**config.mk**
```make
export PLATFORM = asap7
export DESIGN_NAME = controle_busca_raio
export DESIGN_NICKNAME = d
export VERILOG_FILES = /design/src/rtl/controle_busca_raio.sv
export SDC_FILE = /design/constraint.sdc
export NUM_CORES = 1
export LEC_CHECK = 0
export BUFFER_PORTS_ARGS = -buffer_cell BUFx2_ASAP7_75t_R
export CAP_MARGIN = 30
export CORE_MARGIN = 1
export CORE_UTILIZATION = 24
export CORNER = TC
export DETAILED_ROUTE_END_ITERATION = 10
export GPL_ROUTABILITY_DRIVEN = 0
export PLACE_DENSITY = 0.52
export SLEW_MARGIN = 20
export SYNTH_ARGS = -nofsm -noshare
export SYNTH_HDL_FRONTEND = slang
export SYNTH_SLANG_ARGS = --single-unit
export TNS_END_PERCENT = 100
```
**constraint.sdc**
```tcl
# times in ps, capacitances in fF
create_clock -name clock -period 1370 [get_ports clock]
set_input_delay 274 -clock clock [delete_from_list [all_inputs] [get_ports clock]]
set_output_delay 274 -clock clock [all_outputs]
set_load 0.5 [all_outputs]
```
**src/rtl/controle_busca_raio.sv**
```systemverilog
// Sequencer for the four quadrant searchers: grows the shared radius ring by ring and reports the closest hit.
// Optional BUSCA watchdog with erroTimeout output is built in when BUSCA_TIMEOUT_EN is defined.
module controle_busca_raio #(
  parameter int TamanhoMalha     = 20,
  parameter int tamanhoDistancia = 8,
  parameter int RaioInicial      = 1
) (
  input  logic                             clock,
  input  logic                             reset,
  input  logic                             iniciar,
  input  logic [3:0]                       quadFimRaio,
  input  logic [3:0]                       quadFinalizado,
  input  logic [3:0][tamanhoDistancia-1:0] quadDist,
  input  logic [3:0][tamanhoDistancia-1:0] quadX,
  input  logic [3:0][tamanhoDistancia-1:0] quadY,
  output logic [tamanhoDistancia-1:0]      raio,
  output logic                             raioAtualizado,
  output logic [3:0]                       enableQuad,
  output logic                             ocupado,
  output logic                             concluido,
  output logic                             encontrado,
  output logic [tamanhoDistancia-1:0]      melhorDist,
  output logic [tamanhoDistancia-1:0]      melhorX,
  output logic [tamanhoDistancia-1:0]      melhorY,
  output logic [1:0]                       melhorQuad
`ifdef BUSCA_TIMEOUT_EN
  ,
  output logic                             erroTimeout
`endif
);

  localparam logic [tamanhoDistancia-1:0] SEM_CAND = '1;
  localparam logic [tamanhoDistancia-1:0] RAIO_MAX = tamanhoDistancia'(TamanhoMalha - 1);
  localparam logic [tamanhoDistancia-1:0] RAIO_INI = tamanhoDistancia'(RaioInicial);

  typedef enum logic [2:0] {IDLE, BUSCA, AVALIA, ATUALIZA, SINCRONIZA, SELECIONA, FIM} estado_t;

  estado_t estado, proximo;

  logic [3:0]                  ativo, achou, finaliza, candidato, ativo_av, achou_av;
  logic                        fim_ok, timeout, sel_vld;
  logic [1:0]                  sel_quad;
  logic [tamanhoDistancia-1:0] sel_dist;

  always_comb begin
    candidato = '0;
    for (int i = 0; i < 4; i++) candidato[i] = (quadDist[i] != SEM_CAND);
    fim_ok   = &(quadFimRaio | ~ativo);
    finaliza = ativo & quadFinalizado;
    ativo_av = ativo & ~finaliza;
    achou_av = achou | (ativo & candidato);
  end

  // strict '<' keeps the lowest index on equal distances
  always_comb begin
    sel_vld  = 1'b0;
    sel_quad = 2'd0;
    sel_dist = SEM_CAND;
    for (int i = 0; i < 4; i++) begin
      if (achou[i] && (!sel_vld || quadDist[i] < sel_dist)) begin
        sel_vld  = 1'b1;
        sel_quad = 2'(i);
        sel_dist = quadDist[i];
      end
    end
  end

`ifdef BUSCA_TIMEOUT_EN
  localparam int LIMITE = TamanhoMalha * TamanhoMalha + 8;
  localparam int CW     = $clog2(LIMITE + 1);
  logic [CW-1:0] cnt_busca;

  always_ff @(posedge clock) begin
    if (reset || estado != BUSCA) cnt_busca <= '0;
    else                          cnt_busca <= cnt_busca + 1'b1;
  end

  assign timeout = (estado == BUSCA) && (cnt_busca == CW'(LIMITE - 1));
`else
  assign timeout = 1'b0;
`endif

  always_ff @(posedge clock) begin
    if (reset) estado <= IDLE;
    else       estado <= proximo;
  end

  always_comb begin
    proximo   = estado;
    ocupado   = (estado != IDLE) && (estado != FIM);
    concluido = (estado == FIM);
    case (estado)
      IDLE:       if (iniciar) proximo = BUSCA;
      BUSCA:      if (timeout) proximo = SELECIONA;
                  else if (fim_ok) proximo = AVALIA;
      AVALIA:     proximo = (|achou_av || ativo_av == 4'b0000 || raio >= RAIO_MAX) ? SELECIONA : ATUALIZA;
      ATUALIZA:   proximo = SINCRONIZA;
      SINCRONIZA: proximo = BUSCA;
      SELECIONA:  proximo = FIM;
      FIM:        proximo = IDLE;
      default:    proximo = IDLE;
    endcase
  end

  always_ff @(posedge clock) begin
    if (reset) begin
      raio           <= '0;
      raioAtualizado <= 1'b0;
      enableQuad     <= 4'b0000;
      ativo          <= 4'b0000;
      achou          <= 4'b0000;
      encontrado     <= 1'b0;
      melhorDist     <= SEM_CAND;
      melhorX        <= '0;
      melhorY        <= '0;
      melhorQuad     <= 2'd0;
`ifdef BUSCA_TIMEOUT_EN
      erroTimeout    <= 1'b0;
`endif
    end else begin
      raioAtualizado <= 1'b0;
      case (estado)
        IDLE: if (iniciar) begin
          raio       <= RAIO_INI;
          enableQuad <= 4'b1111;
          ativo      <= 4'b1111;
          achou      <= 4'b0000;
          encontrado <= 1'b0;
`ifdef BUSCA_TIMEOUT_EN
          erroTimeout <= 1'b0;
`endif
        end
        BUSCA: if (timeout) begin
          achou <= 4'b0000;
`ifdef BUSCA_TIMEOUT_EN
          erroTimeout <= 1'b1;
`endif
        end
        // enable drops here so a finished searcher never sees the next radius pulse
        AVALIA: begin
          ativo      <= ativo_av;
          enableQuad <= enableQuad & ~finaliza;
          achou      <= achou_av;
        end
        ATUALIZA: begin
          raio           <= raio + 1'b1;
          raioAtualizado <= 1'b1;
        end
        SELECIONA: begin
          enableQuad <= 4'b0000;
          encontrado <= sel_vld;
          if (sel_vld) begin
            melhorDist <= sel_dist;
            melhorX    <= quadX[sel_quad];
            melhorY    <= quadY[sel_quad];
            melhorQuad <= sel_quad;
          end else begin
            melhorDist <= SEM_CAND;
          end
        end
        default: ;
      endcase
    end
  end

endmodule
```
==> results of run 1 <==
per-stage QoR:
stage	utilization	worst slack [ps]
after floorplan	-	513
after global placement	0.276	345
after detailed placement	0.276	338
after CTS	0.279	408
after global routing	0.280	378
final	0.280	396
flip-flops by register name (all words and copies together), names as in the netlist:
| register | cells |
|---|---|
| ativo | 4 |
| melhorX | 8 |
| enableQuad | 4 |
| encontrado | 1 |
| melhorY | 8 |
| estado | 3 |
| melhorDist | 8 |
| raio | 8 |
| achou | 4 |
| melhorQuad | 2 |
| raioAtualizado | 1 |
per-layer routing:
metal | up-vias | part of all wire
M7 | - | 0
M6 | 0 | 0
M5 | 0 | 0.049
M4 | 91 | 0.082
M3 | 378 | 0.46
M2 | 3498 | 0.41
M1 | 2619 | -
kinds of logic (layout without fill, tap and decap cells):
| logic type | after synthesis | count (layout) | share of synthesized area |
|---|---|---|---|
| AO/OA/AOI/OAI | 231 | 231 | 0.387 |
| XOR/XNOR | 7 | 7 | 0.0152 |
| adder cells (fa/ha/maj) | 2 | 2 | 0.00351 |
| buffers and inverters | 133 | 241 | 0.106 |
| flip-flops | 51 | 51 | 0.199 |
| AND/OR/NAND/NOR | 231 | 231 | 0.289 |
placed cells by master (no fill, tap or decap), types with 6 or more instances in the layout:
| cell type | netlist | layout |
|---|---|---|
| AND2x2 | 36 | 36 |
| AND3x1 | 31 | 31 |
| AND4x1 | 47 | 47 |
| AO211x2 | 7 | 7 |
| AO21x1 | 64 | 63 |
| AO32x1 | 17 | 17 |
| AOI211x1 | 8 | 8 |
| AOI21x1 | 35 | 35 |
| BUFx2 | 41 | 148 |
| DFFHQNx1 | 51 | 51 |
| INVx1 | 81 | 81 |
| NAND2x1 | 19 | 19 |
| NOR2x1 | 21 | 21 |
| OA211x2 | 35 | 35 |
| OA21x2 | 14 | 14 |
| OA31x2 | 17 | 17 |
| OAI22x1 | 7 | 7 |
| OR2x2 | 17 | 17 |
| OR3x1 | 41 | 41 |
| XNOR2x2 | 6 | 6 |
synth_stat cells (all sizes together) (2+ instances only):
master / count
INV: 81
AO21: 67
BUF: 52
DFFHQN: 51
AND4: 49
OR3: 41
AND2: 36
AOI21: 35
OA211: 35
AND3: 33
NOR2: 21
NAND2: 20
AO32: 17
OA31: 17
OR2: 17
OA21: 14
AOI211: 8
AO211: 7
OAI22: 7
XNOR2: 7
AND5: 5
AO221: 5
OAI21: 5
OR4: 5
AOI221: 4
AO22: 3
OA22: 3
MAJ: 2
NOR3: 2
worst max-delay path by stage:
stage                start  depth (start not counted)  slack (ps)          to
6_report       quadDist[5]                         17         396  melhorY[1]
5_1_grt        quadDist[5]                         17         378  melhorY[3]
4_1_cts        quadDist[5]                         17         408  melhorX[5]
3_5_place_dp   quadDist[5]                         17         338  melhorX[5]
3_3_place_gp   quadDist[5]                         17         345  melhorX[4]
2_1_floorplan  quadDist[3]                         18         513  melhorX[0]
power by group through the flow:
| stage | sequential (uW) | clock [uW] | combinational (uW) |
|---|---|---|---|
| 2_1_floorplan | 51.0 | 0 | 38.2 |
| 3_3_place_gp | 52.7 | 0 | 47.2 |
| 3_5_place_dp | 52.7 | 0 | 47.2 |
| 4_1_cts | 50.7 | 30.8 | 47.3 |
| 5_1_grt | 50.9 | 32.0 | 49.8 |
| 6_report | 50.7 | 29.9 | 47.1 |
layout make-up:
cell class,count,area [sq um],area share
multi-input combinational,471,52.0,0.601
clock inverter,2,0.146,0.00169
inverter,81,3.54,0.0410
sequential,51,14.9,0.172
tap,130,3.79,0.0438
clock buffer,6,0.948,0.0110
timing repair buffer,152,11.3,0.130
critical path, cell delays in order:
cell	delay (ps)
BUFx2	19
OR2x2	25
AO22x1	33
NOR3x1	19
AOI221x1	70
NAND2x2	49
AO21x2	43
XNOR2x2	29
AND4x2	46
AO21x1	22
BUFx3	54
AO211x2	45
AND4x1	35
AO221x1	75
AO31x2	82
AND4x1	46
OA31x2	29
==> metrics.txt, run 1 <==
status completed; post-synthesis cell count 655; Worst-Margin Slew 182 ps; first-pass GRT wire length 3200 um; Fill cells 1522; count of final setup violators 0; nets 869; Critical Path Source Type primary input; Yosys cell types 43; syn nets 762; Pleak 0.0790 uW; synth top area cells DFFHQNx1, AO21x1, AND4x1, AOI21x1, OA211x2; RSZ-0062 raised after global routing false; Hold Path Origin melhorQuad[1]; DIE AREA 386 sq um; RR Endpoint melhorY[1]; final wirelength 2150 um; WL M3 995 um; Worst-path clk slew 29 ps; post-synth top area share 0.199; Max Clk Rate 1.03 GHz; M4 WL 177 um; cell area after layout 86.5 sq um; Initial DRT Pass Iterations 4; Yosys reg bits 51; Crit Path Category in -> reg; Clock Latency Late Sink 61 ps; M3 usage 0.128; HPWL Detailed 1690 um; gr usage total 0.0651; Worst Path Max Fanout 46; max-slew violations 0; WHS 62.8 ps; post-route minimum period 974 ps; yosys warns 1; Hold Crit Depth 1; vias in the first global route 6068; WP data required 1419 ps; worst path arrival time 1023 ps; Sequential Power Share 0.397; Antenna Cells 0; H-tree depth 2; Main synth FF type DFFHQNx1; GR Util M4 0.0153; Reg-to-Reg Start achou[0]; Clk network pwr share 0.234; root buf cell BUFx4; area of the core 309 sq um; Hold EP melhorQuad[1]; Placement Rows 65; Peak VDD IR 0.576 mV; FFs w/ async S/R, synth 0; Post-DP Area 85.1 sq um; clock buffer depth 2; R2R setup slack 484 ps; Finished Layout Cells 893; Final ANT Viol Nets 0; Yosys top cell by area DFFHQNx1; GRT busiest layer M2; GR Overflow Total 0; DRC 0; Max Cap Viol 0; HP Class reg -> reg; post-synthesis instance area 74.7 sq um; clk_skew 4.92 ps; Die Width 19.6 um; TritonCTS clock tree built; IO Port Bufs 148; starting density of the core 0.242; clock sink count 51; via count 6586; drt wl/cell 2.41 um; Post-CTS Resized 0; P_sw 43.6 uW; Power Dens Cells 1480 mW/mm^2; number of DRC markers in iteration 0 131; Area growth syn-to-layout 15.8%; period utilisation layout 0.711; Mapped Avg Cell Area 0.114 sq um; Setup Fix Bufs, Post-CTS 0; largest net degree at the start of global routing 47; power share of the combinational group 0.369; R2R depth 16; Design Power 128 uW; share of cells above drive strength 1 0.405; CTS Buf Count 5; sequential share of the synthesized area 0.199; crit end category flip-flop; Final TNS setup 0 ps; final hold violations 0; wire length on M2 876 um; Via density 7.38; Vert. Die Dim 19.6 um; Inst Count DP 883; switch share 0.342; M2 usage 0.151; Post-CTS Hold Buffers 0; internal power 83.9 uW; num ports 149; Rel. slew slack 0.431
No activity file was read; power rests on OpenSTA's default activity.
==> run 2, diff against run 1 <==
==> constraint.sdc (replaced) <==
# times in ps, capacitances in fF
create_clock -name clock -period 910 [get_ports clock]
set_input_delay 182 -clock clock [delete_from_list [all_inputs] [get_ports clock]]
set_output_delay 182 -clock clock [all_outputs]
set_load 0.5 [all_outputs]
==> run 2 against run 1 <==
Effect of this change:
- wire length increased by 3.3%
- final cell count increased by 0.45%
- global-route usage up 0.20 points
- final area up 0.40%
- flip-flop and latch count unchanged
- combinational power increased by 53%
- via count up 0.35%
- die area is the same
- clock skew decreased by 0.42 ps
- critical path type unchanged
- highest routed layer unchanged
==> metrics.txt, run 2 (same netlist as run 1, synthesis figures left out) <==
M4 WL 165 um (-6.8%); final wirelength 2230 um (+3.3%); first-pass GRT wire length 3290 um (+3.0%); CTS Buf Count 5 (unchanged); vias in the first global route 6162 (+1.5%); via count 6609 (+0.35%); root buf cell BUFx4; Worst-Margin Slew 197 ps (+14.8 ps); starting density of the core 0.242 (unchanged); Rel. slew slack 0.384 (-0.0462); Setup Fix Bufs, Post-CTS 0 (unchanged); Power Dens Cells 2230 mW/mm^2 (+51%); GR Overflow Total 0 (unchanged); max-slew violations 0 (unchanged); share of cells above drive strength 1 0.408 (+0.00310); TritonCTS clock tree built; DIE AREA 386 sq um (unchanged); Worst Path Max Fanout 36 (-22%); nets 873 (+0.46%); Hold Crit Depth 1 (unchanged); H-tree depth 2 (unchanged); Crit Path Category in -> reg; Pleak 0.0797 uW (+0.97%); status completed; WHS 61.7 ps (-1.13 ps); clock sink count 51 (unchanged); largest net degree at the start of global routing 45 (-4.3%); final hold violations 0 (unchanged); Critical Path Source Type primary input; HPWL Detailed 1710 um (+0.89%); worst path arrival time 864 ps (-159 ps); Antenna Cells 0 (unchanged); number of DRC markers in iteration 0 108 (-18%); crit end category flip-flop; most frequent cells in the layout BUFx2, INVx1, AO21x1; RSZ-0062 raised after global routing false; area of the core 309 sq um (unchanged); DRC 0 (unchanged); WL M3 1020 um (+2.3%); Placement Rows 65 (unchanged); HP Class reg -> reg; Peak VDD IR 0.634 mV (+10%); Area growth syn-to-layout 16.3%; Inst Count DP 887 (+0.45%); period utilisation layout 0.885; IO Port Bufs 148 (unchanged); Worst-path clk slew 31 ps (about the same); post-route minimum period 806 ps; setup slack after layout 104 ps (-292 ps); Clock Latency Late Sink 61 ps (about the same); Die Width 19.6 um (unchanged); clk_skew 4.50 ps (-0.417 ps); Post-CTS Resized 0 (unchanged); Max Cap Viol 0 (unchanged); gr usage total 0.0671 (+0.00199); Max Clk Rate 1.24 GHz; Vert. Die Dim 19.6 um (unchanged); drt wl/cell 2.48 um (+2.9%); Initial DRT Pass Iterations 4 (unchanged); WP data required 969 ps (-451 ps); num ports 149 (unchanged); Post-CTS Hold Buffers 0 (unchanged); pre-CTS setup slack 43.9 ps (-295 ps); clock buffer depth 2 (unchanged); commonest non-fill, non-tap cell in the layout BUFx2; wire length on M2 933 um (+6.5%); Finished Layout Cells 897 (+0.45%); Via density 7.37 (about the same); Final ANT Viol Nets 0 (unchanged); R2R depth 17 (+1); Final TNS setup 0 ps (unchanged); Final Util 0.281 (+0.00113); count of final setup violators 0 (unchanged)
==> run 2: cell types whose count changed in the layout (fill, tap and decap cells not counted), sizes merged <==
cell | before | now
BUF | 158 | 162
==> run 2: worst max-delay path, stage by stage <==
cell and delay [ps]:
BUFx2 19, OR2x2 25, AO22x1 31, NOR3x1 19, AOI221x1 71, NAND2x2 50
AO21x2 43, XNOR2x2 28, AND4x2 45, AO21x1 54, BUFx3 61, NAND2x1 69
AO21x1 41, AND2x2 23, AO32x1 30, OR3x1 32, OA31x2 25
==> run 2: final timing paths <==
check,from,end,slack (ps)
worst max register to register,achou[0],melhorX[2],127
worst max-delay path,quadDist[5],melhorX[2],104
worst min-delay path,melhorQuad[1],melhorQuad[1],62
worst min register to register,melhorQuad[1],melhorQuad[1],62
==> run 2: final cells by class <==
type	count	area (sq um)
multi-input combinational	471	52.0
timing repair buffer	156	11.6
clock buffer	6	0.948
tap	130	3.79
inverter	81	3.54
clock inverter	2	0.146
fill	1517	222
sequential	51	14.9
==> run 2: report_power, final <==
group / leakage [uW] / internal [uW] / switching [uW] / total, uW
Sequential: 0.0112 / 71.2 / 4.86 / 76.1
Combinational: 0.0671 / 33.7 / 38.3 / 72.1
Clock: 0.00147 / 21.9 / 23.6 / 45.5
==> run 2: per-layer routing <==
| metal | vias to the layer above | share of wire | track usage |
|---|---|---|---|
| M6 | 0 | 0 | 0 |
| M5 | 0 | 0.049 | 0.0223 |
| M3 | 354 | 0.46 | 0.130 |
| M7 | - | 0 | 0 |
| M4 | 95 | 0.074 | 0.0148 |
| M1 | 2627 | - | - |
| M2 | 3533 | 0.42 | 0.158 |
==> run 2: per-stage QoR <==
stage	total power [uW]	cell area, sq um
floorplan	134	74.7
global placement	151	85.5
detailed placement	151	85.5
CTS	195	86.6
global route	200	86.9
finish	194	86.9
